`src/rtl/led_addr_gen_if.sv`:
```
// led_addr_gen_if -- control/ROM-side bundle for led_addr_gen.
// master: the controller driving playback commands and watching the ROM port.
// slave : the address generator itself.
interface led_addr_gen_if;
  logic        start;
  logic        stop;
  logic        hold;
  logic        dir;
  logic [11:0] addr;
  logic        en;
  logic        step;
  logic        wrap;

  modport master (output start, stop, hold, dir,
                  input  addr, en, step, wrap);
  modport slave  (input  start, stop, hold, dir,
                  output addr, en, step, wrap);
endinterface

```
`src/rtl/led_addr_gen.sv`:
```
// led_addr_gen -- pattern ROM address sequencer for LED playback.
// IDLE/RUN/PAUSE controller stepping a 12-bit address once every PRESCALE
// clocks, up or down, with step/wrap pulses aligned to each address update.
// Optional feature: define LED_ADDR_GEN_DEBOUNCE_EN to pass hold and dir
// through a 2-flop synchronizer plus a DEBOUNCE_CYCLES stability filter.
module led_addr_gen #(
  parameter int PRESCALE        = 50000000,
  parameter int DEBOUNCE_CYCLES = 1000000
) (
  input  logic          clk,
  input  logic          rst_n,
  led_addr_gen_if.slave bus
);

  localparam int PSC_W = (PRESCALE > 2) ? $clog2(PRESCALE) : 1;

  // Reject out-of-range configurations at elaboration.
  if (PRESCALE < 2 || PRESCALE > (1 << 26) || DEBOUNCE_CYCLES < 1) begin : g_bad_param
    $error("led_addr_gen: illegal PRESCALE/DEBOUNCE_CYCLES");
  end

  typedef enum logic [1:0] {IDLE, RUN, PAUSE} state_t;

  logic hold_i, dir_i;

`ifdef LED_ADDR_GEN_DEBOUNCE_EN
  localparam int DB_W = (DEBOUNCE_CYCLES > 1) ? $clog2(DEBOUNCE_CYCLES + 1) : 1;

  // bit 0 = hold, bit 1 = dir
  logic [1:0]           raw, sync1, sync2, filt;
  logic [1:0][DB_W-1:0] db_cnt;

  assign raw = {bus.dir, bus.hold};

  // Two-flop synchronizer ahead of the filters.
  always_ff @(posedge clk or negedge rst_n) begin
    if (!rst_n) begin
      sync1 <= '0;
      sync2 <= '0;
    end else begin
      sync1 <= raw;
      sync2 <= sync1;
    end
  end

  // Filter output follows the synchronized value only after it has
  // disagreed with the output for DEBOUNCE_CYCLES samples in a row.
  always_ff @(posedge clk or negedge rst_n) begin
    if (!rst_n) begin
      db_cnt <= '0;
      filt   <= '0;
    end else begin
      for (int i = 0; i < 2; i++) begin
        if (sync2[i] == filt[i]) begin
          db_cnt[i] <= '0;
        end else if (db_cnt[i] == DB_W'(DEBOUNCE_CYCLES - 1)) begin
          db_cnt[i] <= '0;
          filt[i]   <= sync2[i];
        end else begin
          db_cnt[i] <= db_cnt[i] + DB_W'(1);
        end
      end
    end
  end

  assign hold_i = filt[0];
  assign dir_i  = filt[1];
`else
  assign hold_i = bus.hold;
  assign dir_i  = bus.dir;
`endif

  state_t             state, state_nxt;
  logic [PSC_W-1:0]   psc, psc_nxt;
  logic [11:0]        addr_q, addr_nxt;
  logic               en_q, en_nxt;
  logic               step_q, step_nxt;
  logic               wrap_q, wrap_nxt;
  logic               tick;

  assign tick = (psc == PSC_W'(PRESCALE - 1));

  // State and all outputs are registered together.
  always_ff @(posedge clk or negedge rst_n) begin
    if (!rst_n) begin
      state  <= IDLE;
      psc    <= '0;
      addr_q <= '0;
      en_q   <= 1'b0;
      step_q <= 1'b0;
      wrap_q <= 1'b0;
    end else begin
      state  <= state_nxt;
      psc    <= psc_nxt;
      addr_q <= addr_nxt;
      en_q   <= en_nxt;
      step_q <= step_nxt;
      wrap_q <= wrap_nxt;
    end
  end

  // Next state: stop beats start beats hold beats tick. PAUSE simply
  // withholds prescaler advance, so counts resume where they left off.
  always_comb begin
    state_nxt = state;
    psc_nxt   = psc;
    addr_nxt  = addr_q;
    en_nxt    = en_q;
    step_nxt  = 1'b0;
    wrap_nxt  = 1'b0;
    unique case (state)
      IDLE: begin
        en_nxt   = 1'b0;
        addr_nxt = '0;
        psc_nxt  = '0;
        if (bus.start && !bus.stop) begin
          state_nxt = RUN;
          en_nxt    = 1'b1;
        end
      end
      RUN, PAUSE: begin
        en_nxt = 1'b1;
        if (bus.stop) begin
          state_nxt = IDLE;
          en_nxt    = 1'b0;
          addr_nxt  = '0;
          psc_nxt   = '0;
        end else if (hold_i) begin
          state_nxt = PAUSE;
        end else begin
          state_nxt = RUN;
          if (tick) begin
            psc_nxt  = '0;
            step_nxt = 1'b1;
            addr_nxt = dir_i ? addr_q - 12'd1 : addr_q + 12'd1;
            wrap_nxt = dir_i ? (addr_q == 12'd0) : (addr_q == 12'hFFF);
          end else begin
            psc_nxt = psc + PSC_W'(1);
          end
        end
      end
      default: begin
        state_nxt = IDLE;
        en_nxt    = 1'b0;
        addr_nxt  = '0;
        psc_nxt   = '0;
      end
    endcase
  end

  assign bus.addr = addr_q;
  assign bus.en   = en_q;
  assign bus.step = step_q;
  assign bus.wrap = wrap_q;

endmodule

```
`src/flat_wrapper.sv`:
```
// flat-port wrapper written by rule: the top's interface ports become plain ports
module led_addr_gen_flat 
#(
  parameter int PRESCALE        = 50000000,
  parameter int DEBOUNCE_CYCLES = 1000000
)
  (clk, rst_n, bus_start, bus_stop, bus_hold, bus_dir, bus_addr, bus_en, bus_step, bus_wrap);
  led_addr_gen_if bus_i ();
  input  logic clk;
  input  logic rst_n;
  input wire logic [$bits(bus_i.start)-1:0] bus_start;
  input wire logic [$bits(bus_i.stop)-1:0] bus_stop;
  input wire logic [$bits(bus_i.hold)-1:0] bus_hold;
  input wire logic [$bits(bus_i.dir)-1:0] bus_dir;
  output wire logic [$bits(bus_i.addr)-1:0] bus_addr;
  output wire logic [$bits(bus_i.en)-1:0] bus_en;
  output wire logic [$bits(bus_i.step)-1:0] bus_step;
  output wire logic [$bits(bus_i.wrap)-1:0] bus_wrap;
  assign bus_i.start = bus_start;
  assign bus_i.stop = bus_stop;
  assign bus_i.hold = bus_hold;
  assign bus_i.dir = bus_dir;
  assign bus_addr = bus_i.addr;
  assign bus_en = bus_i.en;
  assign bus_step = bus_i.step;
  assign bus_wrap = bus_i.wrap;
  led_addr_gen #(.PRESCALE(PRESCALE), .DEBOUNCE_CYCLES(DEBOUNCE_CYCLES)) u_core (.clk(clk), .rst_n(rst_n), .bus(bus_i));
endmodule
```
`config.mk`:
```
export PLATFORM = ihp-sg13g2
export DESIGN_NAME = led_addr_gen_flat
export DESIGN_NICKNAME = d
export VERILOG_FILES = /design/src/rtl/led_addr_gen_if.sv /design/src/rtl/led_addr_gen.sv /design/src/flat_wrapper.sv
export SDC_FILE = /design/constraint.sdc
export NUM_CORES = 1
export LEC_CHECK = 0
export BUFFER_PORTS_ARGS = -buffer_cell sg13g2_buf_2
export CAP_MARGIN = 0
export CORE_MARGIN = 20
export CORE_UTILIZATION = 50
export CTS_CLUSTER_SIZE = 6
export DETAILED_ROUTE_END_ITERATION = 8
export GPL_ROUTABILITY_DRIVEN = 0
export PLACE_DENSITY_LB_ADDON = 0.05
export SYNTH_ARGS = -nofsm -noshare
export SYNTH_HDL_FRONTEND = slang
export SYNTH_SLANG_ARGS = --single-unit
```
`constraint.sdc`:
```
create_clock -name clk -period 3.9 [get_ports clk]
set_clock_uncertainty 0.05 [all_clocks]
set_input_delay 0.975 -clock clk [delete_from_list [all_inputs] [get_ports clk]]
set_output_delay 0.975 -clock clk [all_outputs]
set_load 0.02 [all_outputs]
```
==> impl_metrics.yaml, run 1 <==
outcome:
  status: "completed"
setup_path:
  end_kind: "flop"
  worstPathRequired_ns: 3.96
  cp-start-kind: "primary input"
  cpLargestDelayFamily: "simple AND/OR/NAND/NOR gates"
  cp_max_fo: 7
  critPathBufInv: 2
  slowest_stage: "nand4_1"
  worstPathCellList: "buf_2 -> nor3_2 -> nand4_1 -> buf_1 -> or3_1 -> a21oi_1"
  worst-setup-path-type: "in2reg"
  cp_data_arrival_time_ns: 2.12
  max_stage_delay_ns: 0.41
synthesis:
  mappedNetlistArea_um2: 4370
  ys_ff_latch: 43
  synthXorXnorAreaFrac: 0.0665
  syn_inst: 265
  synthMuxAreaShare: 0.0125
  synth_comb_area_leader: "simple AND/OR/NAND/NOR gates"
  ys_seq_area_frac: 0.483
  synth.avg_cell_area_um2: 16.5
  synth_compound_area_frac: 0.0719
  synth_simple_gate_area_frac: 0.340
  syn_nets: 271
  ys_types: 28
  yosysWarningCount: 1
drt:
  vias_per_cell: 6.64
  ant_nets: 0
  vias: 2044
  dr_wl_metal3_um: 3370
  wl_um: 7480
  wl_per_cell_um: 24.3
  dr.pass1.iters: 5
  wl_metal2_um: 4000
  route.metal4.wl_um: 118
  drc: 0
  drtIter0Drc: 123
timing:
  fin_crit_ns: 2.07
  setup_ws_ns: 1.83
  tightestPinTransition_ns: 0.441
  setup_viol: 0
  relSlewSlack: 0.824
  timing.fmax_ghz: 0.483
  drv_fanout: 0
  fin_tns_setup_ns: 0
  hold_violations: 0
  rsz0062_at_grt: "no"
  period_share: 0.531
  final-max-slew-violation-count: 0
clock_network:
  cts-resized-gates: 0
  cts_sinks: 43
  cts_hold_buf: 0
  clk_latency_ns: 0.23
  cts_buffers: 9
  clk_path_buf_depth: 2
  clkSlewWorstSetupHoldPaths_ns: 0.05
  cts_root_buf: "buf_4"
  htreeDepth: 3
  cts_tree: "done"
  cts_setup_buffers: 0
pwr:
  peakVddDrop_mv: 1.43
  power.density_nw_per_um2: 173
  p_leak_nw: 247
die:
  die_area_um2: 17800
  tap_cells: 0
  die_h_um: 133
  start_util: 0.517
  ios: 21
  rows: 24
  fp.coreArea_um2: 8450
  die_w_um: 133
layout:
  syn_to_final_growth_pct: 8.89
  final_cell_mix: "43 x dfrbpq_1, 34 x nor2_1, 21 x nand4_1"
  final_cells: 308
  nets: 311
  final_common_cell: "dfrbpq_1"
  drive_gt1_frac: 0.110
  fill_cells: 482
  diodes: 0
placement:
  placed_cells: 294
  hpwl_um: 5540
  dp_slack_ns: 1.60
  numPortBuffers: 20
grt:
  grt_pass1_wl_um: 12100
  grt_pass1_vias: 2070
  antenna_found_initial: 0
  grt_usage: 0.0599
  overflow: 0
  grt_start_max_net_pins: 9
min_path:
  hp-class: "reg2reg"
run:
  maxCapViolations: 0
==> per-layer routing <==
metal,global-route usage,part of all wire,up-vias
Metal1,-,-,1081
Metal2,0.155,0.53,933
Metal3,0.0932,0.45,30
Metal4,0,0.016,0
Metal5,0,0,-
==> layout make-up <==
| type | instances | area [um^2] | area share |
|---|---|---|---|
| Sequential cell | 43 | 2110 | 0.443 |
| Inverter | 6 | 32.7 | 0.00687 |
| Timing Repair Buffer | 38 | 312 | 0.0656 |
| Clock buffer | 9 | 131 | 0.0275 |
| Multi-Input combinational cell | 207 | 2140 | 0.451 |
| Clock inverter | 5 | 27.2 | 0.00573 |
==> synthesized netlist by cell type <==
cell,number,area share
nor4_1,8,0.020
inv_1,6,0.0075
and3_1,5,0.015
nand2_1,12,0.020
o21ai_1,13,0.027
dfrbpq_1,43,0.48
or3_1,10,0.029
buf_1,6,0.010
and4_2,1,0.0037
nor2b_1,4,0.0083
nand2b_1,6,0.012
or2_1,2,0.0042
and4_1,3,0.010
nor4_2,2,0.010
nand3_1,17,0.035
xor2_1,13,0.043
nor3_1,6,0.012
a22oi_1,3,0.0075
or4_1,7,0.023
and2_1,10,0.021
nor3_2,2,0.0075
xnor2_1,7,0.023
nand4_1,21,0.052
buf_4,2,0.0067
a21oi_1,18,0.037
buf_2,1,0.0021
mux2_1,3,0.012
nor2_1,34,0.057
==> logic make-up after synthesis <==
logic type | after synthesis
xor+xnor | 20
mux | 3
compound gates | 34
buf+inv | 15
flops | 43
simple gates | 150
==> flip-flops by register name (all words and copies together), names as in the netlist <==
name and count:
u_core.psc 26, u_core.bus.en 1, u_core.state 2, u_core.bus.wrap 1, u_core.bus.addr 12, u_core.bus.step 1
==> worst min-delay path: cells and delay by family, from the launching register on <==
kind            cells  cell delay [ns]
flops               1             0.19
simple gates        1             0.04
compound gates      1             0.05
==> where the power goes <==
part | switching, W | total [W] | internal (W)
clock network | 0.000102 | 0.000191 | 0.0000886
registers | 0.00000142 | 0.000599 | 0.000597
logic | 0.0000227 | 0.0000328 | 0.0000101
==> path summary, 6_finish.rpt <==
path                            slack, ns            endpoint  cells after the start           start
worst max-delay path                 1.83  u_core.bus.addr[4]                      6        bus_hold
worst min-delay path                 0.26      u_core.psc[11]                      2  u_core.psc[11]
max in group asynchronous            2.17      u_core.psc[17]                      4           rst_n
min in group asynchronous            0.90       u_core.psc[6]                      1           rst_n
worst max register to register       1.97  u_core.bus.addr[4]                      6   u_core.psc[1]
worst min register to register       0.26      u_core.psc[11]                      2  u_core.psc[11]
==> stage by stage <==
stage               hold slack, ns  total power [W]  cell area (um^2)   util
floorplan                    0.224         0.000623              4370      -
global route                 0.271         0.000848              4750  0.563
global placement             0.246         0.000639              4600  0.544
finish                       0.264         0.000823              4750  0.563
CTS                          0.264         0.000829              4750  0.563
detailed placement           0.252         0.000640              4600  0.544
Power figures use the tool's default switching activity.
==> run 2, diff against run 1 <==
==> constraint.sdc (replaced) <==
create_clock -name clk -period 1.9 [get_ports clk]
set_clock_uncertainty 0.05 [all_clocks]
set_input_delay 0.475 -clock clk [delete_from_list [all_inputs] [get_ports clk]]
set_output_delay 0.475 -clock clk [all_outputs]
set_load 0.02 [all_outputs]
==> run 2 against run 1 <==
Compared with the run above:
- register-to-register slack worse by 1.6 ns
- non-clock buffer count grew 8
- utilization grew 0.73 points
- critical path type is now reg2reg
- critical path depth unchanged
- sequential share of layout area is 0.57 points lower
- sequential cell count is the same
- first-iteration DRC count decreased by 20%
- die area stayed put
- cell area rose by 1.3%
- global-route usage increased by 0.26 points
- critical endpoint is now u_core.psc[15]
- via count decreased by 1.3%
- combinational power is 110% higher
==> impl_metrics.yaml, run 2 (synthesis results as in run 1) <==
outcome:
  status: "completed"
drt:
  wl_per_cell_um: 23.7
  wl_um: 7480
  vias_per_cell: 6.39
  ant_nets: 0
  route.metal4.wl_um: 142
  dr.pass1.iters: 4
  drc: 0
  wl_metal2_um: 4050
  vias: 2018
  drtIter0Drc: 98
  dr_wl_metal3_um: 3290
pwr:
  peakVddDrop_mv: 4.85
  power.density_nw_per_um2: 350
  p_leak_nw: 242
placement:
  hpwl_um: 5680
  numPortBuffers: 20
clock_network:
  cts_buffers: 9
  cts-resized-gates: 0
  cts_tree: "done"
  clkSlewWorstSetupHoldPaths_ns: 0.04
  cts_sinks: 43
  cts_setup_buffers: 0
  htreeDepth: 3
  cts_root_buf: "buf_4"
  clk_latency_ns: 0.23
  cts_hold_buf: 0
  clk_path_buf_depth: 2
layout:
  largest-register: "u_core.psc"
  largest_reg_flops: 26
  drive_gt1_frac: 0.114
  nets: 319
  final_common_cell: "dfrbpq_1"
  syn_to_final_growth_pct: 10.3
  diodes: 0
  final_cell_mix: "43 x dfrbpq_1, 34 x nor2_1, 24 x buf_1"
timing:
  fin_tns_setup_ns: 0
  final-max-slew-violation-count: 0
  period_share: 0.820
  tightestPinTransition_ns: 0.469
  setup_viol: 0
  hold_violations: 0
  fin_crit_ns: 1.56
  relSlewSlack: 0.813
  hold_ws_ns: 0.261
  timing.fmax_ghz: 0.642
  drv_fanout: 0
  rsz0062_at_grt: "no"
setup_path:
  worstPathRequired_ns: 1.96
  end_kind: "flop"
  worst-setup-path-type: "reg2reg"
  cp_max_fo: 7
  cp_data_arrival_time_ns: 1.62
  cp-start-kind: "flop"
die:
  die_area_um2: 17800
  die_w_um: 133
  fp.coreArea_um2: 8450
  ios: 21
  die_h_um: 133
  start_util: 0.517
  tap_cells: 0
  rows: 24
grt:
  overflow: 0
  grt_pass1_vias: 2181
  antenna_found_initial: 0
  grt_start_max_net_pins: 9
  grt_pass1_wl_um: 12700
  grt_usage: 0.0625
min_path:
  hp-class: "reg2reg"
run:
  maxCapViolations: 0
## run 2: cell count changes in the layout (fill, tap and decap cells not counted)
cell / delta
buf_1: +6
buf_2: +2
## run 2: cell type report
type	instances	area (um^2)
clock buffers	9	131
flip-flops and latches	43	2110
inverters	6	32.7
repair buffers	46	374
multi-input cells	207	2140
fillers	475	3630
clock inverters	5	27.2
## run 2: per-stage QoR
step / cells / cell area [um^2] / setup WS, ns / utilization / total power (W)
4_1_cts: 316 / 4820 / 0.345 / 0.570 / 0.00170
2_1_floorplan: 265 / 4370 / 0.499 / - / 0.00128
3_3_place_gp: 302 / 4660 / 0.296 / 0.551 / 0.00131
3_5_place_dp: 302 / 4660 / 0.238 / 0.551 / 0.00132
6_report: 316 / 4820 / 0.342 / 0.570 / 0.00169
5_1_grt: 316 / 4820 / 0.203 / 0.570 / 0.00175
## run 2: critical path: stages, from the launching register on
cell      delay [ns]
dfrbpq_1        0.22
nand4_1         0.17
buf_1           0.15
nor4_2          0.35
nand4_1         0.25
or4_1           0.21
nand3_1         0.04
## run 2: metal layers
metal / share of wire / global-route usage / vias up
Metal5: 0 / 0 / -
Metal4: 0.019 / 0 / 0
Metal3: 0.44 / 0.0978 / 23
Metal2: 0.54 / 0.160 / 907
Metal1: - / - / 1088
## run 2: power by group
part           switching [W]  total [W]  internal [W]
combinational      0.0000468  0.0000694     0.0000225
clock               0.000206   0.000388      0.000182
sequential        0.00000296    0.00123       0.00123
## run 2: path summary, 6_finish.rpt
check,from,to,slack [ns],depth (start not counted)
max,u_core.psc[1],u_core.psc[15],0.34,6
min,u_core.psc[11],u_core.psc[11],0.26,2
max reg2reg,u_core.psc[1],u_core.psc[15],0.34,6
min reg2reg,u_core.psc[11],u_core.psc[11],0.26,2
max in group asynchronous,rst_n,u_core.psc[16],0.90,3
min in group asynchronous,rst_n,u_core.bus.addr[4],0.43,1
==> run 3, diff against run 2 <==
--- a/config.mk
+++ b/config.mk
@@ -5,6 +5,7 @@
 export SDC_FILE = /design/constraint.sdc
 export NUM_CORES = 1
 export LEC_CHECK = 0
+export ABC_AREA = 1
 export BUFFER_PORTS_ARGS = -buffer_cell sg13g2_buf_2
 export CAP_MARGIN = 0
 export CORE_MARGIN = 20
==> constraint.sdc (replaced) <==
create_clock -name clk -period 1.4 [get_ports clk]
set_clock_uncertainty 0.05 [all_clocks]
set_input_delay 0.35 -clock clk [delete_from_list [all_inputs] [get_ports clk]]
set_output_delay 0.35 -clock clk [all_outputs]
set_load 0.02 [all_outputs]
==> run 3 against run 2 <==
Compared with the run above:
- the run now ends with negative setup slack unresolved
- utilization rose by 8.1 points
- sequential power rose by 38%
- global-route usage rose by 0.46 points
- first-iteration DRC count fell by 4.1%
- combinational power rose to 3.8 times the previous value
- sequential cell count did not move
- non-clock buffer count rose by 61
- clock power rose by 40%
- wire length rose by 10%
- register-to-register slack got worse by 0.35 ns
- area after synthesis rose by 1.1%
- synthesized cell count rose by 16%
==> impl_metrics.yaml, run 3 <==
drt:
  drtIter0Drc: 94
  vias_per_cell: 5.50
  dr_wl_metal3_um: 3880
  drc: 0
  dr.pass1.iters: 4
  ant_nets: 0
  wl_per_cell_um: 19.4
  wl_um: 8230
  wl_metal2_um: 4190
  vias: 2336
  route.metal4.wl_um: 159
layout:
  final_common_cell: "buf_1"
  fill_cells: 451
  regArea_um2: 2120
  diodes: 0
  syn_to_final_growth_pct: 25.2
  largest_reg_flops: 26
  nets: 426
  drive_gt1_frac: 0.174
  final_cell_mix: "74 x buf_1, 51 x inv_1, 40 x nand2_1"
  multiInputGateArea_um2: 2080
  largest-register: "u_core.psc"
synthesis:
  synth.top_cells.by_area: "dfrbpq_1 48%, nand2_1 7.1%, inv_1 5.9%"
  yosysWarningCount: 1
  synth_most_common_cell: "inv_1"
  synth_flop_cell: "dfrbpq_1"
  syn_inst: 308
  synth_largest_area_cell: "dfrbpq_1"
  ys_types: 26
  ys_ff_latch: 43
  synthTopCellsByCount: "48 x inv_1, 43 x dfrbpq_1, 43 x nand2_1"
  ys_seq_area_frac: 0.477
  synth.avg_cell_area_um2: 14.3
  synth.top_cell.area_share: 0.477
  syn_nets: 314
  mappedNetlistArea_um2: 4410
timing:
  timing.fmax_ghz: 0.711
  hold_ws_ns: 0.254
  drv_fanout: 0
  hold_violations: 0
  tightestPinTransition_ns: 0.227
  setup_ws_ns: -0.00651
  relSlewSlack: 0.909
  rsz0062_at_grt: "yes"
  fin_crit_ns: 1.41
  final-max-slew-violation-count: 0
  setup_viol: 1
  period_share: 1.00
die:
  start_util: 0.520
  fp.coreArea_um2: 8490
  die_h_um: 134
  die_w_um: 134
  ios: 21
  tap_cells: 0
  die_area_um2: 17900
  rows: 24
pwr:
  peakVddDrop_mv: 4.70
  switching_power_w: 0.000448
  seq_power_share: 0.679
  swShare: 0.179
  p_comb_frac: 0.105
  power_frac_clock: 0.217
  p_leak_nw: 211
  p_int_w: 0.00206
  power.density_nw_per_um2: 454
  power_w: 0.00251
clock_network:
  htreeDepth: 3
  clk_latency_ns: 0.22
  cts_sinks: 43
  clk_path_buf_depth: 2
  clkSlewWorstSetupHoldPaths_ns: 0.04
  cts_buffers: 9
  cts_tree: "done"
  cts_root_buf: "buf_4"
grt:
  grt_start_max_net_pins: 9
  grt_pass1_vias: 2414
  overflow: 0
  antenna_found_initial: 0
  grt_pass1_wl_um: 13700
  grt_usage: 0.0671
min_path:
  hp-class: "reg2reg"
  hp-start: "u_core.psc[14]"
outcome:
  status: "finished, violations left"
  violations: "negative setup slack"
setup_path:
  worstPathRequired_ns: 1.46
  cp_data_arrival_time_ns: 1.46
  end_kind: "flop"
  cp_max_fo: 3
  crit_start: "u_core.psc[3]"
  cp-start-kind: "flop"
  worstReg2RegStart: "u_core.psc[3]"
  worst-setup-path-type: "reg2reg"
placement:
  numPortBuffers: 20
  dp_slack_ns: -0.101
  hpwl_um: 6540
run:
  maxCapViolations: 0
-- run 3: worst max-delay path, cell delays in order, from the launching register on --
cell and delay (ns):
dfrbpq_2 0.19, nand2_2 0.05, nor2b_1 0.06, nand4_1 0.15
nor3_2 0.12, nand4_1 0.11, buf_4 0.11, buf_4 0.08
nor3_2 0.14, nand3_1 0.09, nand2_1 0.04, nor2b_1 0.08
-- run 3: metal layers --
metal / share of wire / up-vias / track usage
Metal5: 0 / - / 0
Metal4: 0.019 / 0 / 0
Metal3: 0.47 / 23 / 0.114
Metal2: 0.51 / 1032 / 0.161
Metal1: - / 1281 / -
-- run 3: final timing paths --
path	cells past startpoint	end	slack [ns]
min in group asynchronous	1	u_core.psc[10]	0.30
max in group asynchronous	3	u_core.bus.addr[5]	0.64
hold reg to reg	2	u_core.psc[15]	0.25
setup / recovery	11	u_core.psc[25]	-0.007
hold / removal	2	u_core.psc[15]	0.25
setup reg to reg	11	u_core.psc[25]	-0.007
-- run 3: layout make-up --
class,count,area share
Clock buffer,11,0.0263
Inverter,48,0.0479
Clock inverter,5,0.00492
Multi-Input combinational cell,211,0.375
Timing Repair Buffer,107,0.163
Sequential cell,43,0.383
-- run 3: kinds of logic (layout without fill, tap and decap cells) --
logic type | after synthesis | in the layout | share of synthesized area
AOI/OAI and AO/OA | 51 | 51 | 0.112
xor gates and xnor gates | 20 | 20 | 0.0658
buffers and inverters | 54 | 171 | 0.0699
DFF | 43 | 43 | 0.477
and+or+nand+nor | 140 | 140 | 0.275
-- run 3: repair_timing --
| action | 4_1_cts | 5_1_grt |
|---|---|---|
| resized for setup | 1 | 19 |
| gates cloned | 0 | 0 |
| endpoints found under the setup margin | 11 | 26 |
| setup buffers | 0 | 8 |
| pin swaps | 1 | 11 |
| hold endpoints to repair | 0 | 0 |
| hold buffers | 0 | 0 |
-- run 3: stage by stage --
step / util / area [um^2] / setup TNS (ns) / instances
floorplan: - / 4450 / -0.0757 / 308
global placement: 0.614 / 5210 / -0.411 / 401
detailed placement: 0.614 / 5210 / -0.582 / 401
CTS: 0.636 / 5400 / 0 / 417
global route: 0.651 / 5530 / -1.45 / 425
finish: 0.651 / 5530 / -0.00651 / 425
-- run 3: power by group through the flow --
stage	combinational, W	sequential (W)	clock, W
6_report	0.000262	0.00170	0.000543
2_1_floorplan	0.000128	0.00173	0
3_3_place_gp	0.000254	0.00172	0
3_5_place_dp	0.000255	0.00172	0
5_1_grt	0.000292	0.00170	0.000606
4_1_cts	0.000258	0.00170	0.000562
